This run uses the ASAP7 PDK with modified .lib files. The gates' delay, capacitance and power values were changed, so the results differ from those of the original ASAP7. The other PDK files (.lef, .gds, wire RC) are unchanged.

==> src/rtl/fifo_rd_packer_if.sv <==
// Read-side bundle of the packer: FIFO pop handshake plus the packed valid/ready output.
// The packer uses the master view; whatever feeds the FIFO data and consumes words uses slave.
interface fifo_rd_packer_if #(
  parameter int DATA_WIDTH = 8,
  parameter int PACK_RATIO = 4
);
  logic                             fifo_empty;
  logic                             fifo_rd_en;
  logic [DATA_WIDTH-1:0]            fifo_rd_data;
  logic                             flush;
  logic                             out_valid;
  logic                             out_ready;
  logic [DATA_WIDTH*PACK_RATIO-1:0] out_data;
  logic [PACK_RATIO-1:0]            out_keep;
  logic                             out_last;

  modport master (
    input  fifo_empty, fifo_rd_data, flush, out_ready,
    output fifo_rd_en, out_valid, out_data, out_keep, out_last
  );

  modport slave (
    output fifo_empty, fifo_rd_data, flush, out_ready,
    input  fifo_rd_en, out_valid, out_data, out_keep, out_last
  );
endinterface

==> src/rtl/fifo_rd_packer.sv <==
// Pops FIFO entries in the rd_clk domain and packs PACK_RATIO of them little-endian
// into one wide word; a flush pulse emits a partial word with a lane mask and last flag.
module fifo_rd_packer #(
  parameter int DATA_WIDTH = 8,
  parameter int PACK_RATIO = 4
) (
  input  logic             rd_clk,
  input  logic             rst,
  fifo_rd_packer_if.master bus
);
  localparam int OUT_WIDTH = DATA_WIDTH * PACK_RATIO;
  localparam int CNT_W     = $clog2(PACK_RATIO + 1);

  logic [OUT_WIDTH-1:0]  pack;
  logic [CNT_W-1:0]      fill_cnt;
  logic                  inflight;
  logic                  flush_pending;

  logic                  out_valid_q;
  logic [OUT_WIDTH-1:0]  out_data_q;
  logic [PACK_RATIO-1:0] out_keep_q;
  logic                  out_last_q;

  logic                  rd_en;
  logic                  out_free;
  logic                  full;
  logic                  do_full;
  logic                  do_partial;
  logic                  do_drop;
  logic [PACK_RATIO-1:0] part_keep;

  // NOTE: every always_comb output gets a default first so no path can infer a latch.
  always_comb begin
    out_free   = !out_valid_q || bus.out_ready;
    full       = (fill_cnt == CNT_W'(PACK_RATIO));
    // Count the in-flight entry so the pack register can never be overfilled.
    rd_en      = !rst && !bus.fifo_empty && !flush_pending &&
                 (({1'b0, fill_cnt} + (CNT_W+1)'(inflight)) < (CNT_W+1)'(PACK_RATIO));
    do_full    = full && out_free;
    do_partial = flush_pending && !inflight && out_free && !full && (fill_cnt != '0);
    do_drop    = flush_pending && !inflight && out_free && (fill_cnt == '0);
    part_keep  = '0;
    for (int k = 0; k < PACK_RATIO; k++) begin
      part_keep[k] = (CNT_W'(k) < fill_cnt);
    end
  end

  assign bus.fifo_rd_en = rd_en;
  assign bus.out_valid  = out_valid_q;
  assign bus.out_data   = out_data_q;
  assign bus.out_keep   = out_keep_q;
  assign bus.out_last   = out_last_q;

  // NOTE: sequential state uses non-blocking assignments only, so every read sees pre-edge values.
  always_ff @(posedge rd_clk) begin
    if (rst) begin
      pack          <= '0;
      fill_cnt      <= '0;
      inflight      <= 1'b0;
      flush_pending <= 1'b0;
      out_valid_q   <= 1'b0;
      out_data_q    <= '0;
      out_keep_q    <= '0;
      out_last_q    <= 1'b0;
    end else begin
      inflight <= rd_en;

      // Landing and transfer are mutually exclusive: landing implies fill_cnt < PACK_RATIO
      // and a partial emit requires inflight == 0.
      if (inflight) begin
        for (int k = 0; k < PACK_RATIO; k++) begin
          if (fill_cnt == CNT_W'(k)) pack[k*DATA_WIDTH +: DATA_WIDTH] <= bus.fifo_rd_data;
        end
        fill_cnt <= fill_cnt + CNT_W'(1);
      end

      if (do_full || do_partial) begin
        out_valid_q <= 1'b1;
        out_data_q  <= pack;
        out_keep_q  <= do_full ? {PACK_RATIO{1'b1}} : part_keep;
        out_last_q  <= do_full ? flush_pending : 1'b1;
        fill_cnt    <= '0;
        pack        <= '0;
      end else if (bus.out_ready) begin
        out_valid_q <= 1'b0;
      end

      // A new flush is only taken while idle; a pending one retires with the word it produced.
      if (flush_pending) flush_pending <= !(do_full || do_partial || do_drop);
      else               flush_pending <= bus.flush;
    end
  end
endmodule

==> src/flat_wrapper.sv <==
// flat-port wrapper written by rule: the top's interface ports become plain ports
module fifo_rd_packer_flat 
#(
  parameter int DATA_WIDTH = 8,
  parameter int PACK_RATIO = 4
)
  (rd_clk, rst, bus_fifo_empty, bus_fifo_rd_data, bus_flush, bus_out_ready, bus_fifo_rd_en, bus_out_valid, bus_out_data, bus_out_keep, bus_out_last);
  fifo_rd_packer_if #(.DATA_WIDTH(DATA_WIDTH), .PACK_RATIO(PACK_RATIO)) bus_i ();
  input  logic rd_clk;
  input  logic rst;
  input wire logic [$bits(bus_i.fifo_empty)-1:0] bus_fifo_empty;
  input wire logic [$bits(bus_i.fifo_rd_data)-1:0] bus_fifo_rd_data;
  input wire logic [$bits(bus_i.flush)-1:0] bus_flush;
  input wire logic [$bits(bus_i.out_ready)-1:0] bus_out_ready;
  output wire logic [$bits(bus_i.fifo_rd_en)-1:0] bus_fifo_rd_en;
  output wire logic [$bits(bus_i.out_valid)-1:0] bus_out_valid;
  output wire logic [$bits(bus_i.out_data)-1:0] bus_out_data;
  output wire logic [$bits(bus_i.out_keep)-1:0] bus_out_keep;
  output wire logic [$bits(bus_i.out_last)-1:0] bus_out_last;
  assign bus_i.fifo_empty = bus_fifo_empty;
  assign bus_i.fifo_rd_data = bus_fifo_rd_data;
  assign bus_i.flush = bus_flush;
  assign bus_i.out_ready = bus_out_ready;
  assign bus_fifo_rd_en = bus_i.fifo_rd_en;
  assign bus_out_valid = bus_i.out_valid;
  assign bus_out_data = bus_i.out_data;
  assign bus_out_keep = bus_i.out_keep;
  assign bus_out_last = bus_i.out_last;
  fifo_rd_packer #(.DATA_WIDTH(DATA_WIDTH), .PACK_RATIO(PACK_RATIO)) u_core (.rd_clk(rd_clk), .rst(rst), .bus(bus_i));
endmodule
==> config.mk <==
export PLATFORM = asap7
export DESIGN_NAME = fifo_rd_packer_flat
export DESIGN_NICKNAME = d
export VERILOG_FILES = /design/src/rtl/fifo_rd_packer_if.sv /design/src/rtl/fifo_rd_packer.sv /design/src/flat_wrapper.sv
export SDC_FILE = /design/constraint.sdc
export NUM_CORES = 1
export LEC_CHECK = 0
export BC_NLDM_LIB_FILES = /design/modified/asap7sc7p5t_AO_RVT_FF_nldm_211120.lib /design/modified/asap7sc7p5t_INVBUF_RVT_FF_nldm_220122.lib /design/modified/asap7sc7p5t_OA_RVT_FF_nldm_211120.lib /design/modified/asap7sc7p5t_SIMPLE_RVT_FF_nldm_211120.lib /design/modified/asap7sc7p5t_SEQ_RVT_FF_nldm_220123.lib
export BUFFER_PORTS_ARGS = -buffer_cell BUFx3_ASAP7_75t_R
export CELL_PAD_IN_SITES_DETAIL_PLACEMENT = 0
export CELL_PAD_IN_SITES_GLOBAL_PLACEMENT = 2
export CORE_MARGIN = 1
export CORE_UTILIZATION = 41
export CORNER = BC
export DETAILED_ROUTE_END_ITERATION = 8
export GPL_TIMING_DRIVEN = 0
export PLACE_DENSITY = 0.87
export SLEW_MARGIN = 25
export SYNTH_ARGS = -nofsm -noshare
export SYNTH_HDL_FRONTEND = slang
export SYNTH_SLANG_ARGS = --single-unit
==> constraint.sdc <==
# times in ps, capacitances in fF
create_clock -name rd_clk -period 470 [get_ports rd_clk]
set_input_delay 0 -clock rd_clk [delete_from_list [all_inputs] [get_ports rd_clk]]
set_output_delay 0 -clock rd_clk [all_outputs]
set_load 0.5 [all_outputs]
==> asap7_excerpts/config.mk <==
# From asap7/config.mk (excerpt)
# A value set with ?= is a default, which the design's own settings replace.
export DONT_USE_CELLS          = *x1p*_ASAP7* *xp*_ASAP7*
export DONT_USE_CELLS          += SDF* ICG*
export MIN_ROUTING_LAYER       ?= M2
export MIN_CLK_ROUTING_LAYER   ?= M4
export MAX_ROUTING_LAYER       ?= M7
==> asap7_excerpts/tech.lef <==
# From asap7/lef/asap7_tech_1x_201209.lef (excerpt)
LAYER M1
  TYPE ROUTING ;
  DIRECTION VERTICAL ;
  PITCH 0.036 ;
  WIDTH 0.018 ;
END M1
LAYER M2
  TYPE ROUTING ;
  DIRECTION HORIZONTAL ;
  WIDTH 0.018 ;
  PITCH 0.045 0.036 ;
END M2
LAYER M3
  TYPE ROUTING ;
  DIRECTION VERTICAL ;
  PITCH 0.036 ;
  WIDTH 0.018 ;
END M3
LAYER M4
  TYPE ROUTING ;
  DIRECTION HORIZONTAL ;
  PITCH 0.048 ;
  WIDTH 0.024 ;
END M4
LAYER M5
  TYPE ROUTING ;
  DIRECTION VERTICAL ;
  PITCH 0.048 ;
  WIDTH 0.024 ;
END M5
LAYER M6
  TYPE ROUTING ;
  DIRECTION HORIZONTAL ;
  PITCH 0.064 ;
  WIDTH 0.032 ;
END M6
LAYER M7
  TYPE ROUTING ;
  DIRECTION VERTICAL ;
  PITCH 0.064 ;
  WIDTH 0.032 ;
  TYPE ROUTING ;
  DIRECTION VERTICAL ;
END M7
# From asap7/lef/asap7sc7p5t_28_R_1x_220121a.lef (excerpt)
SITE asap7sc7p5t
  CLASS CORE ;
  SIZE 0.054 BY 0.270 ;
END asap7sc7p5t
==> asap7_excerpts/setRC.tcl <==
# From asap7/setRC.tcl (excerpt)
# Resistance in kohm and capacitance in fF, per um of wire. Final timing uses extracted values instead.
set_layer_rc -layer M2 -resistance 4.62311E-02 -capacitance 1.84542E-01
set_layer_rc -layer M3 -resistance 3.63251E-02 -capacitance 1.53955E-01
set_layer_rc -layer M4 -resistance 2.03083E-02 -capacitance 1.89434E-01
set_layer_rc -layer M5 -resistance 1.93005E-02 -capacitance 1.71593E-01
set_layer_rc -layer M6 -resistance 1.18619E-02 -capacitance 1.76146E-01
set_layer_rc -layer M7 -resistance 1.25311E-02 -capacitance 1.47030E-01
set_wire_rc -signal -resistance 3.23151E-02 -capacitance 1.73323E-01
set_wire_rc -clock -resistance 5.13971E-02 -capacitance 1.44549E-01
==> asap7_excerpts/modified/cells.lib <==
/* modified .lib (not the original values) */
/* Excerpt of the modified library that the flow read. It holds, for a selection of cell families,
   the type with the most total area after synthesis (run 1). Some cells of the worst setup path
   after layout (run 1) are included. Delay tables are given for some arcs of that path, cut to the
   rows and columns near its slews and loads. The other tables are samples, cut to their first index
   points. All files have the units and conditions of the first. Everything else is left out. */
/* /design/modified/asap7sc7p5t_AO_RVT_FF_nldm_211120.lib (modified) */
library (asap7sc7p5t_AO_RVT_FF_nldm_211120) {
  delay_model : table_lookup;
  capacitive_load_unit (1,ff);
  leakage_power_unit : "1pW";
  time_unit : "1ps";
  voltage_unit : "1V";
  nom_voltage : 0.77;
  lu_table_template (delay_template_7x7_x1) {
    variable_1 : input_net_transition;
    variable_2 : total_output_net_capacitance;
  }
  power_lut_template (power_template_7x7_x1) {
    variable_1 : input_transition_time;
    variable_2 : total_output_net_capacitance;
  }
  cell (AO221x1_ASAP7_75t_R) {
    area : 0.1458;
    leakage_power () {
      value : 40.3697;
    }
    pin (Y) {
      direction : output;
      function : "(A1 * A2) + (B1 * B2) + (C)";
      max_capacitance : 46.08;
      timing () {
        related_pin : "A1";
        timing_sense : positive_unate;
        timing_type : combinational;
        cell_rise (delay_template_7x7_x1) {
          index_1 ("5, 10");
          index_2 ("0.72, 1.44");
          values ( \
            "17.508, 19.7548", \
            "18.6851, 20.9349" \
          );
        }
      }
      internal_power () {
        related_pin : "C";
        when : "(!A1 * !A2 * !B1 * !B2)";
        rise_power (power_template_7x7_x1) {
          index_1 ("5, 10");
          index_2 ("0.72, 1.44, 2.88");
          values ( \
            "0.141215, 0.146872, 0.153157", \
            "0.137072, 0.142465, 0.14741" \
          );
        }
      }
    }
    pin (A1) {
      direction : input;
      capacitance : 0.555862;
    }
    pin (A2) {
      direction : input;
      capacitance : 0.519625;
    }
    pin (B1) {
      direction : input;
      capacitance : 0.604661;
    }
    pin (B2) {
      direction : input;
      capacitance : 0.569841;
    }
    pin (C) {
      direction : input;
      capacitance : 0.566477;
    }
  }
}
/* /design/modified/asap7sc7p5t_INVBUF_RVT_FF_nldm_220122.lib (modified) */
library (asap7sc7p5t_INVBUF_RVT_FF_nldm_211120) {
  lu_table_template (delay_template_7x7_x1) {
    variable_1 : input_net_transition;
    variable_2 : total_output_net_capacitance;
  }
  cell (BUFx2_ASAP7_75t_R) {
    area : 0.0729;
    leakage_power () {
      value : 66.9735;
    }
    pin (Y) {
      direction : output;
      function : "A";
      max_capacitance : 92.16;
    }
    pin (A) {
      direction : input;
      capacitance : 0.605894;
    }
  }
  cell (BUFx4f_ASAP7_75t_R) {
    area : 0.11664;
    pin (Y) {
      direction : output;
      function : "A";
      max_capacitance : 184.32;
      timing () {
        related_pin : "A";
        timing_sense : positive_unate;
        timing_type : combinational;
        cell_rise (delay_template_7x7_x1) {
          index_1 ("20, 40");
          index_2 ("5.76, 11.52");
          values ( \
            "17.498, 21.3076", \
            "20.8459, 24.74" \
          );
        }
      }
    }
    pin (A) {
      direction : input;
      capacitance : 1.14445;
    }
  }
  cell (INVx1_ASAP7_75t_R) {
    area : 0.04374;
    leakage_power () {
      value : 23.4837;
    }
    pin (Y) {
      direction : output;
      function : "!A";
      max_capacitance : 46.08;
      timing () {
        related_pin : "A";
        timing_sense : negative_unate;
        timing_type : combinational;
        cell_rise (delay_template_7x7_x1) {
          index_1 ("5, 10, 20");
          index_2 ("0.72, 1.44, 2.88");
          values ( \
            "6.33211, 8.73981, 13.4545", \
            "8.13408, 10.7901, 15.4835", \
            "10.6842, 14.2122, 19.7714" \
          );
        }
      }
    }
    pin (A) {
      direction : input;
      capacitance : 0.834134;
    }
  }
}
/* /design/modified/asap7sc7p5t_OA_RVT_FF_nldm_211120.lib (modified) */
library (asap7sc7p5t_OA_RVT_FF_nldm_211120) {
  lu_table_template (delay_template_7x7_x1) {
    variable_1 : input_net_transition;
    variable_2 : total_output_net_capacitance;
  }
  power_lut_template (power_template_7x7_x1) {
    variable_1 : input_transition_time;
    variable_2 : total_output_net_capacitance;
  }
  cell (OA211x2_ASAP7_75t_R) {
    area : 0.11664;
    leakage_power () {
      value : 47.2441;
    }
    pin (Y) {
      direction : output;
      function : "(A1 * B * C) + (A2 * B * C)";
      max_capacitance : 92.16;
      timing () {
        related_pin : "A2";
        timing_sense : positive_unate;
        timing_type : combinational;
        cell_rise (delay_template_7x7_x1) {
          index_1 ("80, 160");
          index_2 ("1.44, 2.88");
          values ( \
            "46.9755, 51.2225", \
            "56.8132, 61.2645" \
          );
        }
      }
      internal_power () {
        related_pin : "C";
        when : "(!A1 * A2 * B)";
        rise_power (power_template_7x7_x1) {
          index_1 ("5, 10");
          index_2 ("1.44, 2.88");
          values ( \
            "0.251546, 0.258122", \
            "0.249213, 0.255566" \
          );
        }
      }
    }
    pin (A1) {
      direction : input;
      capacitance : 0.811749;
    }
    pin (A2) {
      direction : input;
      capacitance : 0.855629;
    }
    pin (B) {
      direction : input;
      capacitance : 0.655525;
    }
    pin (C) {
      direction : input;
      capacitance : 0.670891;
    }
  }
}
/* /design/modified/asap7sc7p5t_SIMPLE_RVT_FF_nldm_211120.lib (modified) */
library (asap7sc7p5t_SIMPLE_RVT_FF_nldm_250407) {
  lu_table_template (delay_template_7x7) {
    variable_1 : input_net_transition;
    variable_2 : total_output_net_capacitance;
  }
  cell (AND4x1_ASAP7_75t_R) {
    area : 0.10206;
    cell_leakage_power : 40.7688;
    leakage_power () {
      value : 40.7688;
    }
    pin (Y) {
      direction : output;
      function : "(A * B * C * D)";
      max_capacitance : 46.08;
      timing () {
        related_pin : "A";
        timing_sense : positive_unate;
        timing_type : combinational;
        cell_rise (delay_template_7x7) {
          index_1 ("5, 10, 20");
          index_2 ("0.72, 1.44, 2.88");
          values ( \
            "30.0742, 34.633, 42.2855", \
            "31.9032, 36.4599, 44.0934", \
            "35.9973, 40.5333, 48.1437" \
          );
        }
      }
    }
    pin (A) {
      direction : input;
      capacitance : 0.710197;
    }
    pin (B) {
      direction : input;
      capacitance : 0.662968;
    }
    pin (C) {
      direction : input;
      capacitance : 0.66108;
    }
    pin (D) {
      direction : input;
      capacitance : 0.68046;
    }
  }
  cell (NAND2x1_ASAP7_75t_R) {
    area : 0.08748;
    cell_leakage_power : 44.5439;
    leakage_power () {
      value : 44.5439;
    }
    pin (Y) {
      direction : output;
      function : "(!A) + (!B)";
      max_capacitance : 46.08;
      timing () {
        related_pin : "B";
        timing_sense : negative_unate;
        timing_type : combinational;
        cell_rise (delay_template_7x7) {
          index_1 ("80, 160");
          index_2 ("2.88, 5.76, 11.52");
          values ( \
            "40.81, 56.8091, 81.2215", \
            "56.1191, 77.1748, 109.43" \
          );
        }
      }
    }
    pin (A) {
      direction : input;
      capacitance : 1.18688;
    }
    pin (B) {
      direction : input;
      capacitance : 1.1886;
    }
  }
  cell (NOR3x1_ASAP7_75t_R) {
    area : 0.16038;
    cell_leakage_power : 37.3348;
    leakage_power () {
      value : 37.3348;
    }
    pin (Y) {
      direction : output;
      function : "(!A * !B * !C)";
      max_capacitance : 46.08;
      timing () {
        related_pin : "B";
        timing_sense : negative_unate;
        timing_type : combinational;
        cell_fall (delay_template_7x7) {
          index_1 ("10, 20, 40");
          index_2 ("5.76, 11.52");
          values ( \
            "32.3754, 52.1824", \
            "36.958, 56.8462", \
            "46.1671, 66.2845" \
          );
        }
      }
    }
    pin (A) {
      direction : input;
      capacitance : 1.67922;
    }
    pin (B) {
      direction : input;
      capacitance : 1.63389;
    }
    pin (C) {
      direction : input;
      capacitance : 1.58792;
    }
  }
  cell (OR4x1_ASAP7_75t_R) {
    area : 0.10206;
    cell_leakage_power : 45.0715;
    leakage_power () {
      value : 45.0715;
    }
    pin (Y) {
      direction : output;
      function : "(A) + (B) + (C) + (D)";
      max_capacitance : 46.08;
      timing () {
        related_pin : "A";
        timing_sense : positive_unate;
        timing_type : combinational;
        cell_rise (delay_template_7x7) {
          index_1 ("5, 10");
          index_2 ("0.72, 1.44");
          values ( \
            "11.2774, 13.6059", \
            "12.8887, 15.22" \
          );
        }
      }
    }
    pin (A) {
      direction : input;
      capacitance : 0.676638;
    }
    pin (B) {
      direction : input;
      capacitance : 0.632054;
    }
    pin (C) {
      direction : input;
      capacitance : 0.630704;
    }
    pin (D) {
      direction : input;
      capacitance : 0.649356;
    }
  }
  cell (XNOR2x2_ASAP7_75t_R) {
    area : 0.16038;
    cell_leakage_power : 104.968;
    leakage_power () {
      value : 104.968;
    }
    pin (Y) {
      direction : output;
      function : "(A * B) + (!A * !B)";
      max_capacitance : 92.16;
      timing () {
        related_pin : "A";
        timing_sense : non_unate;
        timing_type : combinational;
        cell_rise (delay_template_7x7) {
          index_1 ("5, 10");
          index_2 ("1.44, 2.88");
          values ( \
            "28.4074, 31.5137", \
            "29.9903, 33.104" \
          );
        }
      }
    }
    pin (A) {
      direction : input;
      capacitance : 1.55843;
    }
    pin (B) {
      direction : input;
      capacitance : 1.46065;
    }
  }
}
/* /design/modified/asap7sc7p5t_SEQ_RVT_FF_nldm_220123.lib (modified) */
library (asap7sc7p5t_SEQ_RVT_FF_nldm_220123) {
  lu_table_template (delay_template_7x7) {
    variable_1 : input_net_transition;
    variable_2 : total_output_net_capacitance;
  }
  power_lut_template (passive_power_template_7x1) {
    variable_1 : input_transition_time;
  }
  cell (DFFHQNx1_ASAP7_75t_R) {
    area : 0.2916;
    leakage_power () {
      value : 63.2932;
    }
    pin (QN) {
      direction : output;
      function : "IQN";
      max_capacitance : 46.08;
      timing () {
        related_pin : "CLK";
        timing_sense : non_unate;
        timing_type : rising_edge;
        cell_rise (delay_template_7x7) {
          index_1 ("5, 10, 20");
          index_2 ("0.72, 1.44, 2.88, 5.76");
          values ( \
            "34.0924, 37.4571, 42.9582, 52.166", \
            "35.6811, 39.0055, 44.5129, 53.7414", \
            "38.2706, 41.6373, 47.1374, 56.3467" \
          );
        }
      }
    }
    pin (CLK) {
      direction : input;
      capacitance : 0.615972;
      internal_power () {
        when : "(!D * !QN)";
        fall_power (passive_power_template_7x1) {
          index_1 ("5, 10");
          values ( \
            "0.678842, 0.673363" \
          );
        }
      }
    }
    pin (D) {
      direction : input;
      capacitance : 0.733193;
    }
    ff (IQN,IQNN) {
      clocked_on : "CLK";
      next_state : "!D";
    }
  }
}
Results with the modified .lib:
# Cells and area after synthesis (run 1), for the excerpt's cell types

Cells by type:

| library cell                  | count | area of all instances (µm²) |
|---|---|---|
| DFFHQNx1                      | 75    | 21.870 |
| OA211x2                       | 65    | 7.582 |
| AO221x1                       | 32    | 4.666 |
| INVx1                         | 76    | 3.324 |
| BUFx2                         | 31    | 2.260 |
| OR4x1                         | 16    | 1.633 |
| AND4x1                        | 5     | 0.510 |
| BUFx4f                        | 2     | 0.233 |
| NAND2x1                       | 2     | 0.175 |
| NOR3x1                        | 1     | 0.160 |
| XNOR2x2                       | 1     | 0.160 |
| types not in the excerpt (15) | 47    | 5.511 |
| all cells                     | 353   | 48.085 |

# Slew, load and delay along the final worst setup path (run 1)

With extracted wires. A load is pins plus wire; the timer also models wire resistance, so a delay can differ from the table's value at that load.

Path kind: reg-to-reg
Launch clock arrival: 43.9 ps

Arcs:

| library cell | arc       | transitions  | wire delay to the input (ps) | input transition (ps) | fanout | output load (fF) | cell delay (ps) | arrival at the output (ps) |
|---|---|---|---|---|---|---|---|---|
| DFFHQNx1     | CLK -> QN | rise -> rise | 0.0                          | 17.6                  | 2      | 2.23             | 44.0            | 87.9 |
| BUFx4f       | A -> Y    | rise -> rise | 0.1                          | 22.5                  | 10     | 8.37             | 19.1            | 107.2 |
| NOR3x1       | B -> Y    | rise -> fall | 1.3                          | 16.2                  | 10     | 9.82             | 48.0            | 156.5 |
| NAND2x1      | B -> Y    | fall -> rise | 1.4                          | 87.9                  | 8      | 8.33             | 69.8            | 227.7 |
| OA211x2      | A2 -> Y   | rise -> rise | 0.6                          | 92.5                  | 1      | 0.79             | 46.6            | 274.9 |

Arrival: 274.9 ps
Data required time: 503.6 ps
Setup slack: 228.6 ps

Results with the modified .lib:
==> results of run 1 <==
registers in the layout, summed over array words and instances (netlist names):
name and cells:
u_core.bus.out_last 1, u_core.bus.out_valid 1, u_core.fill_cnt 3, u_core.inflight 1
u_core.bus.out_keep 4, u_core.pack 32, u_core.flush_pending 1, u_core.bus.out_data 32
worst paths after layout:
check	start	end	slack, ps	depth (start not counted)
worst max register to register	u_core.inflight$_SDFF_PP0_	u_core.pack[25]$_SDFFE_PP0P_	229	4
worst max-delay path	u_core.inflight$_SDFF_PP0_	u_core.pack[25]$_SDFFE_PP0P_	229	4
worst min-delay path	rst	u_core.bus.out_last$_SDFFE_PP0P_	3	5
worst min register to register	u_core.bus.out_keep[1]$_SDFFE_PP0P_	u_core.bus.out_keep[1]$_SDFFE_PP0P_	40	1
synth_stat cells, types with 3 or more instances:
| cell type | n |
|---|---|
| AND4x1 | 5 |
| OR4x1 | 16 |
| AO221x1 | 32 |
| BUFx6f | 5 |
| AND2x2 | 3 |
| AND3x1 | 3 |
| BUFx2 | 31 |
| OR5x1 | 8 |
| AOI211x1 | 5 |
| INVx1 | 76 |
| OA211x2 | 65 |
| AO21x1 | 9 |
| DFFHQNx1 | 75 |
| AOI21x1 | 3 |
| OA21x2 | 3 |
cells by family (layout without fill, tap and decap cells):
logic type | Yosys count | count (layout)
xor gates and xnor gates | 2 | 2
buffers and inverters | 115 | 208
and+or+nand+nor | 42 | 42
AOI/OAI and AO/OA | 119 | 119
DFF | 75 | 75
power by group through the flow:
stage | Sequential [W] | Combinational, W | Clock [W]
after floorplan | 0.000246 | 0.0000519 | 0
after global placement | 0.000246 | 0.0000699 | 0
after detailed placement | 0.000246 | 0.0000703 | 0
after CTS | 0.000238 | 0.0000756 | 0.000179
after global routing | 0.000238 | 0.0000789 | 0.000186
final | 0.000238 | 0.0000756 | 0.000176
layer usage:
layer	vias up	GRT usage, %	routed length (um)
M1	1456	-	-
M2	1964	20.72	468
M3	240	15.59	511
M4	36	2.235	96
M5	0	2.458	30
M6	0	0	0
M7	-	0	0
cells in the final DEF, fill, tap and decap left out, types with 2 or more instances in the layout:
cell      count
NAND2x1       2
AO21x1        9
OA211x2      65
AND5x1        2
BUFx6f        5
AOI21x1       3
INVx1        76
OR5x1         8
AND3x1        3
AND2x2        3
DFFHQNx1     75
BUFx3        51
BUFx4        12
OR4x1        16
BUFx2        58
AND4x1        5
OA21x2        3
AOI211x1      5
BUFx4f        5
AO221x1      32
worst max-delay path: stages (launching register included):
cell and delay [ps]:
DFFHQNx1 44, BUFx4f 19, NOR3x1 48, NAND2x1 70, OA211x2 47
through the flow:
stage / hold WS [ps] / cell area [um^2] / std cells
detailed placement: 16.77 / 54.73 / 481
finish: 2.978 / 58.35 / 524
global placement: 16.37 / 54.73 / 481
global route: 3.448 / 58.35 / 524
floorplan: 9.745 / 48.08 / 353
CTS: 2.497 / 58.35 / 524
final cells by class:
class / instances / area [um^2]
plain buffers: 39 / 3.310
clock buffers: 15 / 1.575
clock inverters: 1 / 0.07290
fillers: 609 / 55.37
inverters: 76 / 3.324
multi-input cells: 163 / 19.58
flip-flops and latches: 75 / 21.87
well taps: 78 / 2.274
repair buffers: 77 / 6.342
what timing repair did:
item / CTS / global route
hold buffers: 27 / 0
gates resized for setup: 0 / 0
endpoints found under the hold margin: 16 / 0
==> impl_results.md, run 1 <==
- Initial core utilization: 42.28%
- Fraction of the mapped netlist area in simple logic gates: 9.036%
- Critical path peak fanout: 10
- Die X: 12.83 um
- Hold Vio Cnt, Final: 0
- Syn avg cell area: 0.1362 um^2
- Worst hold path class: in -> reg
- Number of iterations in the first detailed-routing pass: 4
- Syn-to-layout area delta: 21.35%
- Syn Inst Count: 353
- Buffers on Ports: 50
- DP Worst Slack: 232.6 ps
- DP HPWL: 768.5 um
- Sw frac: 27.04%
- Max Clock Freq: 4143 MHz
- FF+latch count, synth: 75
- Async SR Flop Fraction: 0%
- Yosys top cell area share: 45.48%
- Vias after detailed routing: 3696
- Int Pwr: 0.0003575 W
- CP Launch Type: flip-flop
- Final worst slack: 228.6 ps
- Utilization after layout: 51.31%
- Layout Skew: 3.251 ps
- Post-synth cell types: 26
- # IOs: 52
- Nets: 454
- Seq/Total Area, Yosys: 45.48%
- Final setup violation count: 0
- Synth top area cells: DFFHQNx1 45%, OA211x2 16%, AO221x1 9.7%, INVx1 6.9%, BUFx2 4.7%
- WP data required: 504 ps
- Die footprint: 164.6 um^2
- Power density over cell area: 8399 nW/um^2
- Status: finished, final reports clean
- Flop pwr share: 48.6%
- Post-Syn Area: 48.09 um^2
- Clk sink count: 75
- GP Congestion: 0.5814
- Critical path type: reg -> reg
- CP Data Arrival Time: 275 ps
- Global Route Usage Sum: 8.370%
- Relative slew slack: 69.65%
- Clock power share: 36.0%
- Largest net degree at the start of global routing: 12
- DR vias/cell: 7.053
- Type of destination of the critical path: flip-flop
- FP Rows: 39
- Mapped Nets: 366
- Number of global-route vias before repair: 3374
- Core ar.: 113.7 um^2
- CTS H-tree lvls: 3
- Min Tclk post-route: 241.4 ps
- XOR/XNOR Fraction of Synth Area: 0.6671%
- Root buffer cell: BUFx4
- Dominant cell type by area after synthesis: DFFHQNx1
- Routed Antenna Nets: 0
- Yosys warns: 1
- Drt total wl: 1.107 mm
- Clock Pin Slew Worst Setup and Hold Paths: 18 ps
- First-pass GRT wire length: 1.732 mm
- # Max-Cap Violations: 0
- Total gr overflow: 0
- Worst-margin pin slew: 97.12 ps
- Share of layout cells above drive strength 1: 46.19%
- Combinational share of power: 15.4%
- Diodes inserted: 0
- TritonCTS clock tree: done
- Post-synthesis compound-gate area fraction: 31.02%
- Fin crit share: 51.36%
- Largest family of logic cells by synthesized area: compound AO/OA/AOI/OAI gates
- Peak supply drop: 0.003164 V
- Post CTS Setup Buffer Count: 0
- Pins Over Slew Limit: 0
- Adder-cell share of the synthesized area: 0%
- Power, Total: 0.0004901 W
- Clock Latency Late Sink: 44 ps
- RSZ-0062 raised after global routing: no
- # DRC: 0
- Post-synth top flop: DFFHQNx1
- Sw power: 0.0001325 W
- Longest Clk Path Bufs: 2
- 1st-iter DRT viols: 169
- Drt wl/cell: 2.113 um
- Die height: 12.83 um
- CTS buffer count: 9
- Lkg Pwr: 21.95 nW
- Final setup TNS: 0 ps
(Power assumes the default switching activity.)
==> run 2: changes to the inputs <==
CORE_UTILIZATION = 38   (was 41)
PLACE_DENSITY = 0.82   (was 0.87)
clock period = 230 ps   (was 470 ps; I/O delays follow)
Results with the modified .lib:
==> run 2 against run 1 <==
  * Combinational power is 110% higher
  * Clock power is 91% higher
  * Wire length is 0.81% higher
  * Setup slack worse by 210 ps
  * Largest power group unchanged
  * Highest routed layer unchanged
==> impl_results.md, run 2 (same netlist as run 1, synthesis figures left out) <==
- First-pass GRT wire length: 1.748 mm (was 1.732 mm)
- DP HPWL: 778.1 um (was 768.5 um)
- Worst r2r path cells: 6 (was 4)
- Peak supply drop: 0.007616 V (was 0.003164 V)
- Vias after detailed routing: 3727 (was 3696)
- Global Route Usage Sum: 7.894% (was 8.370%)
- Final worst slack: 14.92 ps (was 228.6 ps)
- Area after DPL: 54.85 um^2 (was 54.73 um^2)
- Die height: 13.25 um (was 12.83 um)
- Post-Layout Inst Area: 58.77 um^2 (was 58.35 um^2)
- CP Launch Type: flip-flop (unchanged)
- TritonCTS clock tree: done (unchanged)
- Largest net degree at the start of global routing: 14 (was 12)
- Type of destination of the critical path: flip-flop (unchanged)
- DR vias/cell: 7.006 (was 7.053)
- Share of layout cells above drive strength 1: 46.89% (was 46.19%)
- # DRC: 0 (unchanged)
- Routed Antenna Nets: 0 (unchanged)
- Clock Latency Late Sink: 45 ps (was 44 ps)
- Number of global-route vias before repair: 3444 (was 3374)
- Filler cells: 665 (was 609)
- CTS buffer count: 9 (unchanged)
- Die footprint: 175.5 um^2 (was 164.6 um^2)
- Pins Over Slew Limit: 0 (unchanged)
- Crit path largest cell delay: 49 ps (was 70 ps)
- Critical path type: reg -> reg (unchanged)
- Cell mode on critical path: OA211x2
- Layout Skew: 3.427 ps (was 3.251 ps)
- Setup crit start: u_core.fill_cnt[0]$_SDFFE_PP0P_ (was u_core.inflight$_SDFF_PP0_)
- Worst R2R Setup Slack: 15 ps (was 229 ps)
- Critical path peak fanout: 10 (unchanged)
- Max Clock Freq: 4649 MHz (was 4143 MHz)
- WP buf/inv: 3 (was 1)
- CTS H-tree lvls: 3 (unchanged)
- Critical path endpoint: u_core.bus.out_data[14]$_SDFFE_PP0P_ (was u_core.pack[25]$_SDFFE_PP0P_)
- Worst hold path class: in -> reg (unchanged)
- Hold Vio Cnt, Final: 0 (unchanged)
- # Max-Cap Violations: 0 (unchanged)
- RSZ-0062 raised after global routing: no (unchanged)
- CP Data Arrival Time: 251 ps (was 275 ps)
- Longest Clk Path Bufs: 2 (unchanged)
- Power density over cell area: 16660 nW/um^2 (was 8399 nW/um^2)
- Min Tclk post-route: 215.1 ps (was 241.4 ps)
- 1st-iter DRT viols: 103 (was 169)
- Worst-margin pin slew: 105.9 ps (was 97.12 ps)
- WP data required: 266 ps (was 504 ps)
- DP Worst Slack: -5.862 ps (was 232.6 ps)
- Non-filler instance count after layout: 532 (was 524)
- Syn-to-layout area delta: 22.23% (was 21.35%)
- FP Rows: 41 (was 39)
- Final setup TNS: 0 ps (unchanged)
- Crit path max-delay family: compound AO/OA/AOI/OAI gates (was simple AND/OR/NAND/NOR gates)
- Drt wl/cell: 2.098 um (was 2.113 um)
- Hold WS: 0.4009 ps (was 2.978 ps)
- Core ar.: 123.7 um^2 (was 113.7 um^2)
- Buffers on Ports: 50 (unchanged)
- Clk sink count: 75 (unchanged)
- Commonest non-fill, non-tap cell in the layout: INVx1 (unchanged)
- Fin crit share: 93.51% (was 51.36%)
- Reg2reg start: u_core.fill_cnt[0]$_SDFFE_PP0P_ (was u_core.inflight$_SDFF_PP0_)
- Total gr overflow: 0 (unchanged)
- Status: finished, final reports clean (unchanged)
- Relative slew slack: 66.92% (was 69.65%)
- Nets: 458 (was 454)
- Root buffer cell: BUFx4 (unchanged)
- Initial core utilization: 38.86% (was 42.28%)
- GP Congestion: 0.5886 (was 0.5814)
- Most frequent cells in the layout: 76 x INVx1, 75 x DFFHQNx1, 65 x OA211x2, 58 x BUFx2, 53 x BUFx3 (was 76 x INVx1, 75 x DFFHQNx1, 65 x OA211x2, 58 x BUFx2, 51 x BUFx3)
- Critical Path Stages: 6 (was 4)
- RR Endpoint: u_core.bus.out_data[14]$_SDFFE_PP0P_ (was u_core.pack[25]$_SDFFE_PP0P_)
- Final setup violation count: 0 (unchanged)
- Clock Pin Slew Worst Setup and Hold Paths: 20 ps (was 18 ps)
- Dpl cells: 485 (was 481)
- Lkg Pwr: 22.34 nW (was 21.95 nW)
- Diodes inserted: 0 (unchanged)
- # IOs: 52 (unchanged)
- Die X: 13.25 um (was 12.83 um)
- Number of iterations in the first detailed-routing pass: 4 (unchanged)
- Drt total wl: 1.116 mm (was 1.107 mm)
- Slowest library cell on the worst path: OA211x2 (was NAND2x1)
- CP cell instances: BUFx6f, OA211x2, AOI22x1, BUFx3, BUFx4f, OA211x2 (was BUFx4f, NOR3x1, NAND2x1, OA211x2)
[run 2: changes by cell type in the layout (fill, tap and decap cells not counted)]
cell,previous run,this run
BUFx3,51,53
BUFx6f,5,7
INVx3,1,2
BUFx4f,5,2
NAND2x1,2,1
INVx2,0,3
NAND2x2,0,1
INVx5,0,1
BUFx4,12,9
INVx4,0,1
[run 2: metal layers]
layer,up-vias,global-route usage [%],wire [um]
M7,-,0,0
M6,0,0,0
M5,0,2.494,35
M3,227,15.26,522
M4,43,2.316,88
M2,1993,18.64,470
M1,1464,-,-
[run 2: timing repair]
item                                   4_1_cts  5_1_grt
hold buffers                                27        0
pin swaps                                    0        6
gates resized for setup                      1        0
setup buffers                                0        4
setup endpoints to repair                    8       36
endpoints found under the hold margin       16        0
[run 2: how the worst min path moves through the flow]
| stage | start | to | cells past startpoint |
|---|---|---|---|
| after floorplan | bus_out_ready | u_core.bus.out_valid$_SDFFE_PP0P_ | 2 |
| after global placement | rst | u_core.bus.out_keep[0]$_SDFFE_PP0P_ | 2 |
| after detailed placement | rst | u_core.bus.out_valid$_SDFFE_PP0P_ | 2 |
| after CTS | rst | u_core.bus.out_last$_SDFFE_PP0P_ | 5 |
| after global routing | rst | u_core.bus.out_last$_SDFFE_PP0P_ | 5 |
| final | rst | u_core.bus.out_last$_SDFFE_PP0P_ | 5 |
[run 2: cell type report]
cell class | count | area (um^2) | share of cell area, %
tap | 82 | 2.391 | 4.068
buffer | 39 | 3.310 | 5.631
timing repair buffer | 81 | 6.809 | 11.59
multi-input combinational | 163 | 19.64 | 33.42
inverter | 76 | 3.324 | 5.656
sequential | 75 | 21.87 | 37.21
clock inverter | 7 | 0.5103 | 0.8683
clock buffer | 9 | 0.9185 | 1.563
[run 2: worst register-to-register path, delay by kind of cell, from the launching register on]
family	cells	stage delay, ps
AO/OA/AOI/OAI	3	105
buffers and inverters	3	62
flip-flops	1	40
[run 2: where the power goes]
part,internal [W],switching [W]
registers,0.000479,0.00000709
logic,0.0000798,0.0000782
clock network,0.000125,0.000210
total,0.000684,0.000296
[run 2: through the flow]
| stage | util (%) | power [W] |
|---|---|---|
| 4_1_cts | 47.12 | 0.0009803 |
| 6_report | 47.50 | 0.0009794 |
| 3_5_place_dp | 44.33 | 0.0006472 |
| 2_1_floorplan | - | 0.0006090 |
| 5_1_grt | 47.50 | 0.001006 |
| 3_3_place_gp | 44.33 | 0.0006469 |
==> run 3: changes to the inputs <==
CORE_UTILIZATION = 34   (was 38)
PLACE_DENSITY = 0.78   (was 0.82)
clock period = 190 ps   (was 230 ps; I/O delays follow)
Results with the modified .lib:
==> run 3 against run 2 <==
  * The run now ends with negative setup slack unresolved
  * Total power up 28%
  * Sequential share of layout area shrank 2.2 points
  * Highest routed layer unchanged
  * Via count rose by 2.9%
  * Cell area grew 6.2%
  * Hold slack improved by 4.4 ps
  * Clock-buffer cell count grew 7
  * Register-to-register slack worse by 29 ps
  * Wire length grew 5.9%
  * Largest power group unchanged
==> impl_results.md, run 3 (same netlist as run 1, synthesis figures left out) <==
- Most frequent cells in the layout: 75 x DFFHQNx1, 74 x INVx1, 65 x OA211x2, 62 x BUFx3, 51 x BUFx2 (was 76 x INVx1, 75 x DFFHQNx1, 65 x OA211x2, 58 x BUFx2, 53 x BUFx3)
- Commonest non-fill, non-tap cell in the layout: DFFHQNx1 (was INVx1)
- Power, Total: 0.001258 W (was 0.0009794 W)
- Clock power share: 35.8% (was 34.3%)
- Int Pwr: 0.0009194 W (was 0.0006836 W)
- FP Rows: 43 (was 41)
- Die footprint: 193.0 um^2 (was 175.5 um^2)
- Syn-to-layout area delta: 29.81% (was 22.23%)
- Failing checks: negative setup slack
- Worst r2r path cells: 7 (was 6)
- Area after DPL: 55.26 um^2 (was 54.85 um^2)
- DR vias/cell: 6.958 (was 7.006)
- Hold Vio Cnt, Final: 0 (unchanged)
- CP Launch Type: flip-flop (unchanged)
- Drt total wl: 1.182 mm (was 1.116 mm)
- Total gr overflow: 0 (unchanged)
- DP HPWL: 819.4 um (was 778.1 um)
- Flop pwr share: 46.8% (was 49.6%)
- Diodes inserted: 0 (unchanged)
- Critical path peak fanout: 7 (was 10)
- Dpl cells: 489 (was 485)
- Max Clock Freq: 4899 MHz (was 4649 MHz)
- Drt wl/cell: 2.145 um (was 2.098 um)
- Pins Over Slew Limit: 0 (unchanged)
- Nets: 473 (was 458)
- # DRC: 0 (unchanged)
- WP data required: 225 ps (was 266 ps)
- Sw power: 0.0003387 W (was 0.0002958 W)
- Vias after detailed routing: 3834 (was 3727)
- RR Endpoint: u_core.pack[1]$_SDFFE_PP0P_ (was u_core.bus.out_data[14]$_SDFFE_PP0P_)
- Die height: 13.89 um (was 13.25 um)
- Global Route Usage Sum: 7.658% (was 7.894%)
- Buffers on Ports: 50 (unchanged)
- RSZ-0062 raised after global routing: yes (was no)
- Lkg Pwr: 26.98 nW (was 22.34 nW)
- First-pass GRT wire length: 1.848 mm (was 1.748 mm)
- Die X: 13.89 um (was 13.25 um)
- Combinational share of power: 17.4% (was 16.1%)
- Final setup violation count: 66 (was 0)
- # IOs: 52 (unchanged)
- Routed Antenna Nets: 0 (unchanged)
- Worst-margin pin slew: 66.95 ps (was 105.9 ps)
- Reg2reg start: u_core.fill_cnt[1]$_SDFFE_PP0P_ (was u_core.fill_cnt[0]$_SDFFE_PP0P_)
- Largest net degree at the start of global routing: 12 (was 14)
- CTS buffer count: 9 (unchanged)
- TritonCTS clock tree: done (unchanged)
- Hold EP: u_core.bus.out_valid$_SDFFE_PP0P_ (was u_core.bus.out_last$_SDFFE_PP0P_)
- CTS H-tree lvls: 3 (unchanged)
- Initial core utilization: 35.02% (was 38.86%)
- Root buffer cell: BUFx4 (unchanged)
- Share of layout cells above drive strength 1: 49.46% (was 46.89%)
- Hold Path Stages: 6 (was 5)
- HP Start: bus_out_ready (was rst)
- Post-Layout Inst Area: 62.42 um^2 (was 58.77 um^2)
- Power density over cell area: 20160 nW/um^2 (was 16660 nW/um^2)
- Worst R2R Setup Slack: -14 ps (was 15 ps)
- Clock Latency Late Sink: 45 ps (about the same)
- Min Tclk post-route: 204.1 ps (was 215.1 ps)
- Non-filler instance count after layout: 551 (was 532)
- Layout Skew: 2.873 ps (was 3.427 ps)
- # Max-Cap Violations: 0 (unchanged)
- Clock Pin Slew Worst Setup and Hold Paths: 18 ps (was 20 ps)
- Sw frac: 26.92% (was 30.20%)
- Clk sink count: 75 (unchanged)
- Fin crit share: 107.4% (was 93.51%)
- GP Congestion: 0.5764 (was 0.5886)
- 1st-iter DRT viols: 134 (was 103)
- Worst hold path class: in -> reg (unchanged)
- Critical path type: reg -> reg (unchanged)
- Number of global-route vias before repair: 3600 (was 3444)
- Core ar.: 137.3 um^2 (was 123.7 um^2)
- Number of iterations in the first detailed-routing pass: 4 (unchanged)
- CP Data Arrival Time: 240 ps (was 251 ps)
- Status: finished with violations (was finished, final reports clean)
- Final worst slack: -14.13 ps (was 14.92 ps)
- Peak supply drop: 0.006158 V (was 0.007616 V)
- Type of destination of the critical path: flip-flop (unchanged)
- Relative slew slack: 79.08% (was 66.92%)
- Longest Clk Path Bufs: 2 (unchanged)
[run 3: cell types whose count changed in the layout (fill, tap and decap cells not counted), moves of 2 or more]
cell     change
BUFx12f      +7
INVx3        -2
INVx1        -2
BUFx3        +9
BUFx2        -7
BUFx4f       +5
BUFx6f       +7
[run 3: worst max-delay path, stage by stage (launching register included)]
cell and delay, ps:
DFFHQNx1 40, BUFx6f 15, OA211x2 44, BUFx6f 17
AOI221x1 13, BUFx6f 19, BUFx6f 15, OA211x2 28
[run 3: what timing repair did]
action / CTS / global route
hold endpoints to repair: 16 / 0
gates resized for setup: 23 / 10
setup buffers: 17 / 1
gates cloned: 1 / 1
endpoints found under the setup margin: 73 / 74
hold buffers: 26 / 0
pin swaps: 3 / 4
[run 3: area by class of cell]
type,count,area [um^2]
tap,86,2.508
timing repair buffer,96,8.661
sequential,75,21.87
buffer,39,4.476
multi-input combinational,163,19.83
clock buffer,16,1.720
inverter,76,3.353
fill,718,74.88
[run 3: worst max-delay path by stage]
stage	from	endpoint	slack, ps	cells after the start
after floorplan	u_core.fill_cnt[1]$_SDFFE_PP0P_	u_core.pack[18]$_SDFFE_PP0P_	-17	4
after global placement	u_core.fill_cnt[1]$_SDFFE_PP0P_	u_core.pack[21]$_SDFFE_PP0P_	-42	4
after detailed placement	u_core.fill_cnt[1]$_SDFFE_PP0P_	u_core.pack[21]$_SDFFE_PP0P_	-42	4
after CTS	u_core.fill_cnt[1]$_SDFFE_PP0P_	u_core.pack[11]$_SDFFE_PP0P_	-11	7
after global routing	u_core.fill_cnt[1]$_SDFFE_PP0P_	u_core.pack[12]$_SDFFE_PP0P_	-19	7
final	u_core.fill_cnt[1]$_SDFFE_PP0P_	u_core.pack[1]$_SDFFE_PP0P_	-14	7
[run 3: per-layer routing]
metal / global-route usage, % / wire, um / share of wire (%) / vias to the layer above
M6: 0 / 0 / 0 / 0
M7: 0 / 0 / 0 / -
M5: 2.740 / 36 / 3.0 / 0
M4: 2.339 / 99 / 8.4 / 39
M1: - / - / - / 1493
M2: 17.84 / 483 / 41 / 2084
M3: 14.61 / 562 / 48 / 218
[run 3: per-stage QoR]
| stage | utilization, % | hold WS, ps | setup WS [ps] | TNS (ps) |
|---|---|---|---|---|
| 2_1_floorplan | - | 9.745 | -16.68 | -721.5 |
| 3_3_place_gp | 40.25 | 16.67 | -41.77 | -2100 |
| 3_5_place_dp | 40.25 | 16.55 | -42.13 | -2072 |
| 4_1_cts | 44.98 | 3.327 | -10.75 | -471.9 |
| 5_1_grt | 45.46 | 4.562 | -18.65 | -947.9 |
| 6_report | 45.46 | 4.806 | -14.13 | -630.7 |
[run 3: power groups by stage]
stage,logic [W],clock network [W],registers (W)
finish,0.000219,0.000450,0.000589
detailed placement,0.000176,0,0.000610
global route,0.000228,0.000472,0.000589
floorplan,0.000130,0,0.000609
CTS,0.000216,0.000456,0.000589
global placement,0.000176,0,0.000610
